### config.mk
export PLATFORM = asap7
export DESIGN_NAME = icetap_dump_flat
export DESIGN_NICKNAME = d
export VERILOG_FILES = /design/src/rtl/icetap_dump_if.sv /design/src/rtl/icetap_dump.sv /design/src/flat_wrapper.sv
export SDC_FILE = /design/constraint.sdc
export NUM_CORES = 1
export LEC_CHECK = 0
export BUFFER_PORTS_ARGS = -buffer_cell BUFx2_ASAP7_75t_R
export CAP_MARGIN = 25
export CORE_MARGIN = 1.2
export CORE_UTILIZATION = 47
export CORNER = TC
export CTS_CLUSTER_SIZE = 20
export DETAILED_ROUTE_END_ITERATION = 6
export PLACE_DENSITY = 0.74
export SLEW_MARGIN = 20
export SYNTH_ARGS = -nofsm -noshare
export SYNTH_HDL_FRONTEND = slang
export SYNTH_SLANG_ARGS = --single-unit
### constraint.sdc
# times in ps, capacitances in fF
create_clock -name scan_clk -period 445 [get_ports scan_clk]
set_input_delay 22.25 -clock scan_clk [delete_from_list [all_inputs] [get_ports scan_clk]]
set_output_delay 22.25 -clock scan_clk [all_outputs]
set_load 0.5 [all_outputs]
### src/rtl/icetap_dump_if.sv
// Scan-side bundle between icetap_dump, the capture RAM read port and the
// host byte transmitter.
interface icetap_dump_if #(
  parameter int NR_SIGNALS = 16
);
  logic                  read_req_first;
  logic                  read_req_next;
  logic [NR_SIGNALS-1:0] read_data;
  logic [7:0]            out_data;
  logic                  out_valid;
  logic                  out_ready;

  modport master (
    output read_req_first, read_req_next, out_data, out_valid,
    input  read_data, out_ready
  );

  modport slave (
    input  read_req_first, read_req_next, out_data, out_valid,
    output read_data, out_ready
  );
endinterface

### src/rtl/icetap_dump.sv
// Readout sequencer: walks the capture RAM from start_addr to stop_addr and
// streams a framed byte dump (5-byte header, then samples LSB byte first).
module icetap_dump #(
  parameter int NR_SIGNALS   = 16,
  parameter int RECORD_DEPTH = 256,
  parameter int READ_LATENCY = 2
) (
  input  logic                            scan_clk,
  input  logic                            scan_reset,
  input  logic [1:0]                      capture_state,
  input  logic [$clog2(RECORD_DEPTH)-1:0] start_addr,
  input  logic [$clog2(RECORD_DEPTH)-1:0] trigger_addr,
  input  logic [$clog2(RECORD_DEPTH)-1:0] stop_addr,
  input  logic                            dump_start,
  input  logic                            abort,
  output logic                            busy,
  output logic                            done,
  icetap_dump_if.master                   bus
);
  localparam int AW = $clog2(RECORD_DEPTH);
  localparam int B  = (NR_SIGNALS + 7) / 8;
  localparam int SW = B * 8;
  localparam int IW = $clog2(B > 5 ? B : 5) + 1;
  localparam int LW = $clog2(READ_LATENCY + 1) + 1;

  typedef enum logic [2:0] {
    S_IDLE, S_HDR, S_SEEK, S_WAIT, S_SEND, S_DONE
  } state_t;

  state_t          state_q, state_d;
  logic [15:0]     n_q, n_d, t_q, t_d, rem_q, rem_d;
  logic [AW-1:0]   start_q, start_d, seek_q, seek_d;
  logic [LW-1:0]   lat_q, lat_d;
  logic [IW-1:0]   idx_q, idx_d;
  logic [SW-1:0]   smp_q, smp_d;
  logic [7:0]      data_q, data_d;
  logic            valid_q, valid_d, first_q, first_d, next_q, next_d;
  logic            busy_q, busy_d, done_q, done_d;

  logic [AW-1:0]   span, toff;
  logic [SW-1:0]   ext, shifted;
  logic            xfer;

  assign span    = stop_addr - start_addr;
  assign toff    = trigger_addr - start_addr;
  assign ext     = SW'(bus.read_data);
  assign shifted = smp_q >> 8;
  assign xfer    = valid_q && bus.out_ready;

  always_ff @(posedge scan_clk or posedge scan_reset) begin
    if (scan_reset) begin
      state_q <= S_IDLE;
      n_q     <= '0;
      t_q     <= '0;
      rem_q   <= '0;
      start_q <= '0;
      seek_q  <= '0;
      lat_q   <= '0;
      idx_q   <= '0;
      smp_q   <= '0;
      data_q  <= '0;
      valid_q <= 1'b0;
      first_q <= 1'b0;
      next_q  <= 1'b0;
      busy_q  <= 1'b0;
      done_q  <= 1'b0;
    end else begin
      state_q <= state_d;
      n_q     <= n_d;
      t_q     <= t_d;
      rem_q   <= rem_d;
      start_q <= start_d;
      seek_q  <= seek_d;
      lat_q   <= lat_d;
      idx_q   <= idx_d;
      smp_q   <= smp_d;
      data_q  <= data_d;
      valid_q <= valid_d;
      first_q <= first_d;
      next_q  <= next_d;
      busy_q  <= busy_d;
      done_q  <= done_d;
    end
  end

  always_comb begin
    state_d = state_q;
    n_d     = n_q;
    t_d     = t_q;
    rem_d   = rem_q;
    start_d = start_q;
    seek_d  = seek_q;
    lat_d   = lat_q;
    idx_d   = idx_q;
    smp_d   = smp_q;
    data_d  = data_q;
    valid_d = valid_q;
    busy_d  = busy_q;
    first_d = 1'b0;
    next_d  = 1'b0;
    done_d  = 1'b0;

    case (state_q)
      S_IDLE: begin
        if (dump_start && capture_state == 2'd0) begin
          state_d = S_HDR;
          busy_d  = 1'b1;
          valid_d = 1'b1;
          data_d  = 8'hA5;
          idx_d   = '0;
          n_d     = 16'(span) + 16'd1;
          rem_d   = 16'(span) + 16'd1;
          t_d     = 16'(toff);
          start_d = start_addr;
        end
      end
      S_HDR: begin
        if (xfer) begin
          if (idx_q == IW'(4)) begin
            valid_d = 1'b0;
            first_d = 1'b1;
            seek_d  = start_q;
            state_d = S_SEEK;
          end else begin
            idx_d = idx_q + 1'b1;
            case (idx_q)
              IW'(0):  data_d = n_q[7:0];
              IW'(1):  data_d = n_q[15:8];
              IW'(2):  data_d = t_q[7:0];
              default: data_d = t_q[15:8];
            endcase
          end
        end
      end
      // WAIT is entered one cycle after the last SEEK request but on the
      // request cycle itself from SEND, hence the different counter seeds.
      S_SEEK: begin
        if (seek_q != '0) begin
          next_d = 1'b1;
          seek_d = seek_q - 1'b1;
        end else begin
          lat_d   = LW'(1);
          state_d = S_WAIT;
        end
      end
      S_WAIT: begin
        if (lat_q == LW'(READ_LATENCY)) begin
          smp_d   = ext;
          data_d  = ext[7:0];
          valid_d = 1'b1;
          idx_d   = '0;
          state_d = S_SEND;
        end else begin
          lat_d = lat_q + 1'b1;
        end
      end
      S_SEND: begin
        if (xfer) begin
          if (idx_q == IW'(B - 1)) begin
            valid_d = 1'b0;
            rem_d   = rem_q - 16'd1;
            if (rem_q == 16'd1) begin
              done_d  = 1'b1;
              state_d = S_DONE;
            end else begin
              next_d  = 1'b1;
              lat_d   = '0;
              state_d = S_WAIT;
            end
          end else begin
            idx_d  = idx_q + 1'b1;
            smp_d  = shifted;
            data_d = shifted[7:0];
          end
        end
      end
      S_DONE: begin
        busy_d  = 1'b0;
        state_d = S_IDLE;
      end
      default: state_d = S_IDLE;
    endcase

    if (abort && state_q != S_IDLE) begin
      state_d = S_IDLE;
      busy_d  = 1'b0;
      valid_d = 1'b0;
      first_d = 1'b0;
      next_d  = 1'b0;
      done_d  = 1'b0;
    end
  end

  assign bus.out_data       = data_q;
  assign bus.out_valid      = valid_q;
  assign bus.read_req_first = first_q;
  assign bus.read_req_next  = next_q;
  assign busy               = busy_q;
  assign done               = done_q;
endmodule

### src/flat_wrapper.sv
// flat-port wrapper written by rule: the top's interface ports become plain ports
module icetap_dump_flat 
#(
  parameter int NR_SIGNALS   = 16,
  parameter int RECORD_DEPTH = 256,
  parameter int READ_LATENCY = 2
)
  (scan_clk, scan_reset, capture_state, start_addr, trigger_addr, stop_addr, dump_start, abort, busy, done, bus_read_req_first, bus_read_req_next, bus_out_data, bus_out_valid, bus_read_data, bus_out_ready);
  icetap_dump_if #(.NR_SIGNALS(NR_SIGNALS)) bus_i ();
  input  logic scan_clk;
  input  logic scan_reset;
  input  logic [1:0] capture_state;
  input  logic [$clog2(RECORD_DEPTH)-1:0] start_addr;
  input  logic [$clog2(RECORD_DEPTH)-1:0] trigger_addr;
  input  logic [$clog2(RECORD_DEPTH)-1:0] stop_addr;
  input  logic dump_start;
  input  logic abort;
  output logic busy;
  output logic done;
  output wire logic [$bits(bus_i.read_req_first)-1:0] bus_read_req_first;
  output wire logic [$bits(bus_i.read_req_next)-1:0] bus_read_req_next;
  output wire logic [$bits(bus_i.out_data)-1:0] bus_out_data;
  output wire logic [$bits(bus_i.out_valid)-1:0] bus_out_valid;
  input wire logic [$bits(bus_i.read_data)-1:0] bus_read_data;
  input wire logic [$bits(bus_i.out_ready)-1:0] bus_out_ready;
  assign bus_read_req_first = bus_i.read_req_first;
  assign bus_read_req_next = bus_i.read_req_next;
  assign bus_out_data = bus_i.out_data;
  assign bus_out_valid = bus_i.out_valid;
  assign bus_i.read_data = bus_read_data;
  assign bus_i.out_ready = bus_out_ready;
  icetap_dump #(.NR_SIGNALS(NR_SIGNALS), .RECORD_DEPTH(RECORD_DEPTH), .READ_LATENCY(READ_LATENCY)) u_core (.scan_clk(scan_clk), .scan_reset(scan_reset), .capture_state(capture_state), .start_addr(start_addr), .trigger_addr(trigger_addr), .stop_addr(stop_addr), .dump_start(dump_start), .abort(abort), .busy(busy), .done(done), .bus(bus_i));
endmodule
# == Word-level counts from Yosys, hierarchy flattened ==
# Cells that the tools add are included.
# word_totals
register_bits,95
in_bits,47
out_inout_bits,13
# classes
add_sub_neg,7
n_eq_ne,29
n_mux,68
n_reduce_logical,24
# op_table
op,count
$mux W16,6
$mux W8,9
$pmux W16 S2,2
$mux W3,14
$pmux W8 S4,1
$mux W4,6
$pmux W8 S3,1
$mux W1,22
$reduce_and A7 Y1,3
$ne A3 B1 Y1 const B,6
$eq A16 B1 Y1 const B,1
$pmux W4 S4,1
$pmux W8 S2,1
$sub A16 B1 Y16 const B,1
$sub A8 B8 Y8,2
$pmux W3 S5,1
$ne A2 B1 Y1 const B,7
$reduce_and A4 Y1,3
$ne A2 B2 Y1 const B,5
$add A8 B1 Y9 const B,1
$eq A3 B2 Y1 const B,3
$pmux W3 S3,1
$reduce_bool A3 Y1,3
$reduce_bool A8 Y1,1
20 further kinds,27

# == Logic depth before layout (Yosys ltp) ==
# Gate-level depths: netlist of run 1.
# logic_depth
depth_word,6
ltp_mapped,12

# == Least setup slack after synthesis of run 1 ==
# OpenSTA, ideal clock, no wires.
# synth_path
path_type,input-to-reg
start,input start_addr[1]
end,register u_core.rem_q[8]
setup_ps,20.9
arrival_ps,308.0
required_ps,424.1
path_slack_ps,116.2
cell_stages,9
cell_sequence,INVx1 FAx1 XNOR2x2 XNOR2x2 AND2x2 AND3x1 AND4x2 AND4x1 OA222x2
# synth_between
elab_chain_len,4
# synth_lines
item,line_no,source
from (decl),flat_wrapper.sv:13,input logic [$clog2(RECORD_DEPTH)-1:0] start_addr;
$sub A8 B8 Y8,icetap_dump.sv:44,assign span = stop_addr - start_addr;
$add A8 B1 Y9,icetap_dump.sv:112,rem_d = 16'(span) + 16'd1;
$mux W16,icetap_dump.sv:105,if (dump_start && capture_state == 2'd0) begin
$pmux W16 S2,icetap_dump.sv:103,case (state_q)
to (signal assigned),icetap_dump.sv:71,rem_q <= rem_d;
to (decl),icetap_dump.sv:31,"logic [15:0] n_q, n_d, t_q, t_d, rem_q, rem_d;"
# Every way passes these cells. The select of a mux whose other input is x is not followed.
# A chain may end at the register's enable or synchronous reset.

# == Worst setup path after layout of run 1 ==
# layout_path
start,register u_core.state_q[0]
end,register u_core.idx_q[3]
# layout_between
elab_chain_len,3
word_cells_on_any_way,13
# layout_lines
item,line_no,source
from (decl),icetap_dump.sv:30,"state_t state_q, state_d;"
from (signal assigned),icetap_dump.sv:68,state_q <= state_d;
"$eq A3 B3 Y1, or another cell as far along",icetap_dump.sv:103,
"$ne A2 B1 Y1 (no source line), or another cell as far along",--,
$reduce_and A7 Y1 (no source line),--,
to (signal assigned),icetap_dump.sv:75,idx_q <= idx_d;
to (decl),icetap_dump.sv:34,"logic [IW-1:0] idx_q, idx_d;"
# Several ways; a longest one is shown, not always the timed one.

==> key figures, run 1 <==
Outcome
  • Status: finished clean

CTS
  • H-tree depth: 3
  • Worst skew pair latency: 66 ps
  • Max clock buf depth: 2
  • Setup bufs post-CTS: 0
  • CTS-repair resized insts: 0
  • CTS tree: built
  • Hold Buf Count CTS: 21
  • Root Driver: BUFx4
  • Clock sinks: 80
  • Reg clk slew, reported paths: 26 ps
  • TritonCTS buffer count: 9

Setup path
  • Crit-path max FO: 16
  • Crit path DAT: 433 ps
  • R2R cell count: 7
  • CP Class: reg -> reg
  • Critical path cell sequence: AND2x2 -> NAND2x1 -> OA22x2 -> AND4x2 -> AND4x1 -> AO21x1 -> AO22x1
  • Worst stage delay on the critical path: 98 ps
  • Slowest CP cell: DFFASRHQNx1
  • CP Launch Type: flip-flop
  • Crit end category: flip-flop
  • WP data required: about 490 ps

Floorplanning
  • DIE AREA: 230 um2
  • Die H: 15.2 um
  • Die Span X: 15.2 um
  • Initial Util: ~49%
  • Ports: 60
  • CORE AREA: 158 um2
  • Row count: 46

Logic synthesis
  • Area of the mapped netlist: 76.6 um2
  • Number of synthesis warnings: 1
  • Share of flip-flops with an asynchronous set or reset: 100%
  • Seq/Total Area, Yosys: 39.6%
  • Synth Flop Type: DFFASRHQNx1
  • Yosys reg bits: 80
  • Syn avg cell area: around 0.14 um2
  • Post-synthesis cell count: around 550
  • Synth cell types: 45

Global routing
  • Number of global-route vias before repair: 5,232
  • Largest net degree at the start of global routing: 81
  • First-pass GRT wire length: roughly 2600 um
  • Total GRT Usage: 8.56%
  • GRT overflow: 0

STA
  • Final hold violation count: 0
  • Crit share post-route: 86.6%
  • Final TNS setup: 0 ps
  • Slew Limit Fails: 0
  • Minimum clock period: 386 ps
  • Worst Max-Slew Pin Slew: 178 ps
  • Final setup fails: 0
  • Max Fclk: 2590 MHz
  • RSZ-0062 raised after global routing: false
  • Clk_skew: 4.56 ps
  • Slew headroom: 44.2%

Detailed routing
  • Max Used Layer: M5
  • Post-route ant nets: 0
  • WL final: 1600 um
  • Drt pass-1 iters: 4
  • Routed len/inst: between 2 and 2.5 um
  • WL M3: 767 um
  • M4 Wirelength: ~180 um
  • Starting DRT DRC Count: between 100 and 150
  • Via count: 5,732
  • Drt via density: 7.19
  • DRC viols: 0
  • Wl on M2: about 620 um

Pwr
  • Sw Ratio: 40.5%
  • Pint: 0.743 mW
  • PwrDens: 14,000 mW/mm2
  • Leak: 59.6 nW
  • Seq pwr share: 34.2%
  • Combinational Power Share: 54.4%
  • Clock power share: 11.4%
  • Power after layout: 1.25 mW
  • Net Switching: 0.505 mW
  • Peak supply drop: around 0.004 V

Hold path
  • Class of the worst hold path: in -> reg
  • Hold depth: 4

Placed design
  • IO buf count: 59
  • Routability cong.: 0.579
  • HPWL Detailed: approximately 1200 um

Layout
  • Area growth from synthesis to layout: 16.6%
  • Most common library cell in the layout ignoring fill and taps: BUFx2
  • ANT cells: 0
  • Most frequent cells in the layout: BUFx2 (84), DFFASRHQNx1 (80), TIEHIx1 (80)
  • Fill cell count: ~820
  • Share of cells above drive strength 1: 34.5%
  • Nets: 752

Job
  • Number of max-cap violations: 0
worst paths after layout:
kind,start,to,slack [ps]
min in group asynchronous,scan_reset,u_core.idx_q[2],6
hold / removal,trigger_addr[6],u_core.t_q[6],2
setup reg to reg,u_core.state_q[0],u_core.idx_q[3],59
setup / recovery,u_core.state_q[0],u_core.idx_q[3],59
max in group asynchronous,scan_reset,u_core.t_q[1],396
hold reg to reg,u_core.seek_q[6],u_core.seek_q[6],57
kinds of logic after synthesis:
| family | after synthesis | share of synthesized area [%] |
|---|---|---|
| and+or+nand+nor | 174 | 21.1 |
| AOI/OAI and AO/OA | 165 | 24.5 |
| buffers and inverters | 84 | 6.13 |
| DFF | 80 | 39.6 |
| xor gates and xnor gates | 28 | 5.88 |
| adders and majority gates | 13 | 2.70 |
| other | 1 | 0.0571 |
worst max-delay path, delay by kind of cell, from the launching register on:
family | cells | cell delay, ps
flip-flops | 1 | 98
AO/OA/AOI/OAI | 3 | 78
AND/OR/NAND/NOR | 4 | 189
through the flow:
stage | std cells | area (um2) | worst slack [ps] | util, % | hold WS, ps
floorplan | 624 | 80.0 | 116 | - | 32.9
global placement | 757 | 85.7 | 76.3 | 54.4 | 53.8
detailed placement | 757 | 85.7 | 64.6 | 54.4 | 55.6
CTS | 794 | 89.1 | 63.1 | 56.5 | 0.841
global route | 797 | 89.3 | 49.1 | 56.7 | 0.161
finish | 797 | 89.3 | 59.5 | 56.7 | 2.25
sequential cells by signal, indices dropped and copies added (netlist names):
signal,cells
u_core.bus.read_req_first,1
u_core.idx_q,4
u_core.bus.out_data,8
u_core.seek_q,8
u_core.state_q,3
u_core.start_q,8
u_core.lat_q,3
u_core.done,1
u_core.n_q,9
u_core.rem_q,16
u_core.smp_q,8
u_core.bus.read_req_next,1
u_core.bus.out_valid,1
u_core.busy,1
u_core.t_q,8
synthesized netlist by cell type (7+ instances only):
library cell,instances,area share [%]
XOR2x2,7,1.5
XNOR2x2,20,4.2
DFFASRHQNx1,80,40
OR2x2,13,1.5
MAJx2,8,1.4
AOI21x1,14,2.1
OR3x1,13,1.5
AND2x2,29,3.3
OA211x2,7,1.1
OAI21x1,9,1.4
INVx1,55,3.1
NOR2x1,24,2.7
AND4x1,14,1.9
NAND2x1,30,3.4
BUFx2,18,1.7
AND3x1,33,3.8
OA21x2,32,4.3
OAI22x1,12,2.3
AO21x1,60,6.9
layer usage:
metal	vias to the layer above	track usage, %
M1	2132	-
M7	-	0
M2	3234	20.4
M3	341	16.8
M4	25	2.18
M6	0	0
M5	0	2.38
final cells by class:
type / instances / area, um2 / share of cell area (%)
clock inverter: 3 / 0.277 / 0.310
sequential: 80 / 30.3 / 34.0
tie: 80 / 3.50 / 3.92
timing repair buffer: 90 / 6.78 / 7.59
clock buffer: 13 / 1.55 / 1.73
multi-input combinational: 380 / 41.5 / 46.5
inverter: 59 / 2.67 / 2.99
tap: 92 / 2.68 / 3.00
power groups by stage:
stage | Clock, mW | Combinational (mW) | Sequential, mW
floorplan | 0 | 0.615 | 0.413
global placement | 0 | 0.661 | 0.430
detailed placement | 0 | 0.670 | 0.432
CTS | 0.144 | 0.676 | 0.426
global route | 0.150 | 0.710 | 0.433
finish | 0.142 | 0.678 | 0.427
No activity file was read; power rests on OpenSTA's default activity.
==> inputs of run 2 (changes only) <==
--- a/config.mk
+++ b/config.mk
@@ -13,6 +13,7 @@
 export CTS_CLUSTER_SIZE = 20
 export DETAILED_ROUTE_END_ITERATION = 6
 export PLACE_DENSITY = 0.74
+export RECOVER_POWER = 25
 export SLEW_MARGIN = 20
 export SYNTH_ARGS = -nofsm -noshare
 export SYNTH_HDL_FRONTEND = slang
==> run 2 against run 1 <==
- the flow now finishes with violations (slew limit)
- first-iteration DRC count unchanged
- wire length unchanged
- sequential share of layout area about the same
- global-route usage unchanged
- sequential power about the same
- cell count unchanged
- non-clock buffer count unchanged
- register-to-register slack about the same
- combinational power about the same
- critical path depth unchanged
- count of clock-buffer cells in the layout unchanged
- critical path type unchanged
- largest cell class unchanged
- highest routed layer unchanged
==> key figures, run 2 (same netlist as run 1, synthesis figures left out) <==
Pwr
  • Seq pwr share: 34.3% (about the same)
  • Combinational Power Share: 54.4% (about the same)
  • Peak supply drop: 0.00399 V (about the same)
  • Net Switching: 0.505 mW (about the same)
  • Clock power share: 11.4% (about the same)
  • Pint: 0.743 mW (about the same)
  • PwrDens: 14,000 mW/mm2 (about the same)
  • Leak: 59.5 nW (-0.23%)
  • Sw Ratio: 40.5% (about the same)

Detailed routing
  • WL final: 1600 um (unchanged)
  • Drt pass-1 iters: 4 (unchanged)
  • Routed len/inst: 2.00 um (unchanged)
  • Starting DRT DRC Count: 111 (unchanged)
  • M4 Wirelength: 178 um (unchanged)
  • DRC viols: 0 (unchanged)
  • Post-route ant nets: 0 (unchanged)
  • Drt via density: 7.19 (about the same)
  • Wl on M2: 620 um (unchanged)
  • Via count: 5,734 (+0.035%)
  • WL M3: 767 um (unchanged)

Global routing
  • GRT overflow: 0 (unchanged)
  • First-pass GRT wire length: 2560 um (unchanged)
  • Number of global-route vias before repair: 5,232 (unchanged)
  • Largest net degree at the start of global routing: 81 (unchanged)
  • Total GRT Usage: 8.56% (unchanged)

Setup path
  • CP Launch Type: flip-flop
  • Crit end category: flip-flop
  • CP Class: reg -> reg
  • Crit path DAT: 433 ps (about the same)
  • Crit-path max FO: 16 (unchanged)
  • WP data required: 492 ps (about the same)

CTS
  • Reg clk slew, reported paths: 26 ps (about the same)
  • Root Driver: BUFx4
  • Max clock buf depth: 2 (unchanged)
  • Setup bufs post-CTS: 0 (unchanged)
  • TritonCTS buffer count: 9 (unchanged)
  • Worst skew pair latency: 66 ps (about the same)
  • CTS-repair resized insts: 0 (unchanged)
  • CTS tree: built
  • Clock sinks: 80 (unchanged)
  • H-tree depth: 3 (unchanged)

Floorplanning
  • CORE AREA: 158 um2 (unchanged)
  • DIE AREA: 230 um2 (unchanged)
  • Die H: 15.2 um (unchanged)
  • Initial Util: 48.6% (unchanged)
  • Ports: 60 (unchanged)
  • Die Span X: 15.2 um (unchanged)
  • Row count: 46 (unchanged)

Layout
  • ANT cells: 0 (unchanged)
  • Post-layout util: 56.6% (about the same)
  • Largest regs: u_core.rem_q: 16 flops, u_core.n_q: 9 flops
  • Most frequent cells in the layout: BUFx2 (85), DFFASRHQNx1 (80), TIEHIx1 (80)
  • Share of cells above drive strength 1: 34.5% (unchanged)
  • Area growth from synthesis to layout: 16.5% (about the same)
  • Reg with most FFs: u_core.rem_q
  • Most common library cell in the layout ignoring fill and taps: BUFx2
  • Layout Cells excl Fill: 797 (unchanged)
  • Max reg flops: 16 (unchanged)
  • Nets: 752 (unchanged)
  • Fill cell count: 820 (+0.12%)

STA
  • Worst Max-Slew Pin Slew: 359 ps (+180 ps)
  • Slew Limit Fails: 81 (+81)
  • Clk_skew: 4.56 ps (unchanged)
  • Final hold violation count: 0 (unchanged)
  • Max Fclk: 2590 MHz (unchanged)
  • Worst setup margin: 59.5 ps (unchanged)
  • RSZ-0062 raised after global routing: false
  • Crit share post-route: 86.6% (unchanged)
  • Final TNS setup: 0 ps (unchanged)
  • Slew headroom: -12.1% (-56 points)
  • Final setup fails: 0 (unchanged)
  • Minimum clock period: 386 ps (unchanged)

Outcome
  • Status: complete, but fails checks
  • Failing checks: slew limit

Placed design
  • Worst slack at placement: 64.6 ps (unchanged)
  • HPWL Detailed: 1200 um (unchanged)
  • Placed insts: 757 (unchanged)
  • IO buf count: 59 (unchanged)
  • Routability cong.: 0.579 (unchanged)

Job
  • Number of max-cap violations: 0 (unchanged)

Hold path
  • Class of the worst hold path: in -> reg
-- run 2: timing repair --
action / in CTS / in global routing
hold endpoints to repair: 77 / 3
endpoints found under the setup margin: 0 / 0
hold buffers: 21 / 3
-- run 2: final timing paths --
kind	start	end	slack (ps)	cells after the start
setup / recovery	u_core.state_q[0]	u_core.idx_q[3]	59	7
hold / removal	trigger_addr[6]	u_core.t_q[6]	2	4
setup reg to reg	u_core.state_q[0]	u_core.idx_q[3]	59	7
hold reg to reg	u_core.seek_q[6]	u_core.seek_q[6]	57	1
max in group asynchronous	scan_reset	u_core.t_q[6]	308	4
min in group asynchronous	scan_reset	u_core.idx_q[2]	72	4
-- run 2: layout make-up --
| class | count | area (um2) | share of cell area [%] |
|---|---|---|---|
| clock buffers | 13 | 1.55 | 1.73 |
| clock inverters | 3 | 0.277 | 0.310 |
| inverters | 59 | 2.67 | 2.99 |
| multi-input cells | 380 | 41.5 | 46.5 |
| flip-flops and latches | 80 | 30.3 | 34.0 |
| well taps | 92 | 2.68 | 3.01 |
| tie cells | 80 | 3.50 | 3.92 |
| repair buffers | 90 | 6.71 | 7.52 |
-- run 2: power groups by stage --
| stage | sequential, mW | clock (mW) | combinational (mW) |
|---|---|---|---|
| 3_5_place_dp | 0.432 | 0 | 0.670 |
| 2_1_floorplan | 0.413 | 0 | 0.615 |
| 3_3_place_gp | 0.430 | 0 | 0.661 |
| 4_1_cts | 0.426 | 0.144 | 0.676 |
| 6_report | 0.427 | 0.142 | 0.678 |
| 5_1_grt | 0.434 | 0.150 | 0.710 |
-- run 2: critical path, cell delays in order, from the launching register on --
cell and delay (ps):
DFFASRHQNx1 98, AND2x2 49, NAND2x1 38, OA22x2 41, AND4x2 64, AND4x1 39, AO21x1 16, AO22x1 21
-- run 2: metal layers --
metal	vias up	share of wire [%]	global-route usage [%]
M7	-	0	0
M6	0	0	0
M5	0	1.9	2.38
M4	25	11	2.18
M3	341	48	16.8
M2	3236	39	20.4
M1	2132	-	-
-- run 2: per-stage QoR --
stage | total power, mW | instance area [um2] | hold slack, ps
final | 1.25 | 89.2 | 2.25
after global routing | 1.29 | 89.2 | 0.161
after global placement | 1.09 | 85.7 | 53.8
after floorplan | 1.03 | 80.0 | 32.9
after detailed placement | 1.10 | 85.7 | 55.6
after CTS | 1.25 | 89.1 | 0.841
==> inputs of run 3 (changes only) <==
--- a/config.mk
+++ b/config.mk
@@ -5,14 +5,13 @@
 export SDC_FILE = /design/constraint.sdc
 export NUM_CORES = 1
 export LEC_CHECK = 0
-export BUFFER_PORTS_ARGS = -buffer_cell BUFx2_ASAP7_75t_R
 export CAP_MARGIN = 25
 export CORE_MARGIN = 1.2
 export CORE_UTILIZATION = 47
 export CORNER = TC
 export CTS_CLUSTER_SIZE = 20
 export DETAILED_ROUTE_END_ITERATION = 6
-export PLACE_DENSITY = 0.74
+export DONT_BUFFER_PORTS = 1
 export RECOVER_POWER = 25
 export SLEW_MARGIN = 20
 export SYNTH_ARGS = -nofsm -noshare
==> run 3 against run 2 <==
- the run now ends clean
- sequential power is essentially flat
- critical path type unchanged
- clock skew grew 0.084 ps
- non-clock buffer count shrank 8
- die area is the same
- global-route usage grew 0.57 points
- via count shrank 1.6%
- critical endpoint is now u_core.rem_q[15]
==> key figures, run 3 (same netlist as run 1, synthesis figures left out) <==
Setup path
  • Crit end category: flip-flop
  • Critical R2R Capture: u_core.rem_q[15]
  • Crit path DAT: 439 ps (+7 ps)
  • WP data required: 495 ps (+3 ps)
  • Slowest CP cell: DFFASRHQNx1
  • R2R setup slack: 56 ps (-4 ps)
  • Worst stage delay on the critical path: 99 ps (about the same)
  • Crit-path max FO: 13 (-3)
  • CP delay by family, top: simple AND/OR/NAND/NOR gates
  • R2r startpoint: u_core.state_q[0]
  • WP buf/inv: 0 (unchanged)
  • CP Launch Type: flip-flop
  • Crit. path cell count: 7 (unchanged)
  • R2R cell count: 7 (unchanged)
  • CP Class: reg -> reg
  • Critical path cell sequence: AND2x2 -> NAND2x1 -> OA211x2 -> AND3x4 -> AND4x1 -> XNOR2x2 -> AND2x4

Detailed routing
  • Post-route ant nets: 0 (unchanged)
  • Drt pass-1 iters: 4 (unchanged)
  • Via count: 5,641 (-1.6%)
  • M4 Wirelength: 176 um (-1.1%)
  • Drt via density: 7.15 (-0.62%)
  • DRC viols: 0 (unchanged)
  • Starting DRT DRC Count: 143 (+29%)
  • WL M3: 800 um (+4.3%)
  • Wl on M2: 641 um (+3.4%)
  • Routed len/inst: 2.12 um (+5.7%)
  • WL final: 1670 um (+4.6%)

Floorplanning
  • Initial Util: 48.6% (unchanged)
  • Die H: 15.2 um (unchanged)
  • CORE AREA: 158 um2 (unchanged)
  • DIE AREA: 230 um2 (unchanged)
  • Ports: 60 (unchanged)
  • Die Span X: 15.2 um (unchanged)
  • Row count: 46 (unchanged)

Global routing
  • Total GRT Usage: 9.13% (+0.57 points)
  • Largest net degree at the start of global routing: 46 (-43%)
  • GRT overflow: 0 (unchanged)
  • Number of global-route vias before repair: 5,291 (+1.1%)
  • First-pass GRT wire length: 2670 um (+4.2%)

STA
  • Slew headroom: 32.1% (+44 points)
  • Max Fclk: 2570 MHz (-1.0%)
  • Slew Limit Fails: 0 (-100%)
  • Final setup fails: 0 (unchanged)
  • Worst Max-Slew Pin Slew: 217 ps (-141 ps)
  • Minimum clock period: 389 ps (+3.89 ps)
  • Final hold violation count: 0 (unchanged)
  • Final TNS setup: 0 ps (unchanged)
  • Crit share post-route: 87.5% (+0.87 points)
  • RSZ-0062 raised after global routing: false
  • Clk_skew: 4.64 ps (+0.0836 ps)
  • Worst setup margin: 55.6 ps (-3.89 ps)

Layout
  • Reg area: 30.3 um2 (unchanged)
  • Area growth from synthesis to layout: 15.7%
  • Largest regs: u_core.rem_q: 16 flops, u_core.n_q: 9 flops
  • Reg with most FFs: u_core.rem_q
  • ANT cells: 0 (unchanged)
  • Fill cell count: 862 (+5.1%)
  • Final Cell Area: 88.6 um2 (-0.72%)
  • Most frequent cells in the layout: DFFASRHQNx1 (80), TIEHIx1 (80), BUFx2 (74)
  • Max reg flops: 16 (unchanged)
  • Area of the multi-input gates: 41.5 um2 (unchanged)
  • Nets: 744 (-1.1%)
  • Share of cells above drive strength 1: 33.6% (-0.90 points)

Pwr
  • Seq pwr share: 34.0% (-0.3 points)
  • Peak supply drop: 0.00339 V (-15%)
  • Pint: 0.738 mW (-0.65%)
  • Clock power share: 10.5% (-0.9 points)
  • Net Switching: 0.518 mW (+2.6%)
  • Sw Ratio: 41.3% (+0.78 points)
  • Leak: 59.0 nW (-0.76%)
  • Combinational Power Share: 55.5% (+1.1 points)
  • Power after layout: 1.26 mW (+0.68%)
  • PwrDens: 14,200 mW/mm2 (+1.4%)

CTS
  • H-tree depth: 3 (unchanged)
  • Max clock buf depth: 2 (unchanged)
  • CTS-repair resized insts: 0 (unchanged)
  • Clock sinks: 80 (unchanged)
  • CTS tree: built
  • Reg clk slew, reported paths: 28 ps (about the same)
  • Worst skew pair latency: 67 ps (about the same)
  • Setup bufs post-CTS: 0 (unchanged)
  • TritonCTS buffer count: 9 (unchanged)
  • Hold Buf Count CTS: 72 (+240%)
  • Root Driver: BUFx4

Hold path
  • Hold depth: 4 (unchanged)
  • Class of the worst hold path: in -> reg
  • Hold Path Origin: start_addr[5]
  • Worst Hold Path EP: u_core.start_q[5]

Placed design
  • IO buf count: 0 (-100%)
  • HPWL Detailed: 1240 um (+3.0%)
  • Placed cell areas: 81.5 um2 (-4.9%)
  • Worst slack at placement: 61.4 ps (-3.19 ps)
  • Routability cong.: 0.576 (-0.52%)

Job
  • Number of max-cap violations: 0 (unchanged)

Outcome
  • Status: finished clean
## run 3: final cells by class
type / count / area share, %
Tie cell: 80 / 3.95
Timing Repair Buffer: 82 / 6.88
Sequential cell: 80 / 34.2
Inverter: 59 / 3.00
Clock inverter: 7 / 1.00
Clock buffer: 9 / 1.04
Tap cell: 92 / 3.03
Multi-Input combinational cell: 380 / 46.9
## run 3: worst reg2reg max path: cells and delay by family (launching register included)
family / cells / stage delay, ps
and+or+nand+nor: 5 / 184
DFF: 1 / 99
xor gates and xnor gates: 1 / 25
AOI/OAI and AO/OA: 1 / 66
## run 3: power groups by stage
stage	registers, mW	logic [mW]	clock network (mW)
6_report	0.428	0.697	0.132
2_1_floorplan	0.413	0.615	0
4_1_cts	0.427	0.694	0.134
5_1_grt	0.435	0.732	0.140
3_3_place_gp	0.433	0.643	0
3_5_place_dp	0.434	0.648	0
## run 3: worst max-delay path by stage
stage,endpoint,slack [ps],startpoint
after floorplan,u_core.rem_q[8],116,start_addr[1]
after global placement,u_core.rem_q[15],67,u_core.state_q[0]
after detailed placement,u_core.rem_q[15],61,u_core.state_q[0]
after CTS,u_core.rem_q[15],58,u_core.state_q[0]
after global routing,u_core.rem_q[15],46,u_core.state_q[0]
final,u_core.rem_q[15],56,u_core.state_q[0]
## run 3: metal layers
layer | GRT usage, % | vias to the layer above | part of all wire [%]
M6 | 0 | 0 | 0
M5 | 3.04 | 0 | 3.2
M7 | 0 | - | 0
M1 | - | 2115 | -
M2 | 20.8 | 3127 | 38
M3 | 17.8 | 359 | 48
M4 | 3.04 | 40 | 11
## run 3: metrics by stage
step | instances | util [%] | hold WS, ps
2_1_floorplan | 624 | - | 32.9
3_3_place_gp | 700 | 51.7 | 33.3
3_5_place_dp | 700 | 51.7 | 33.4
4_1_cts | 788 | 56.2 | 0.220
5_1_grt | 789 | 56.2 | 0.314
6_report | 789 | 56.2 | 3.39
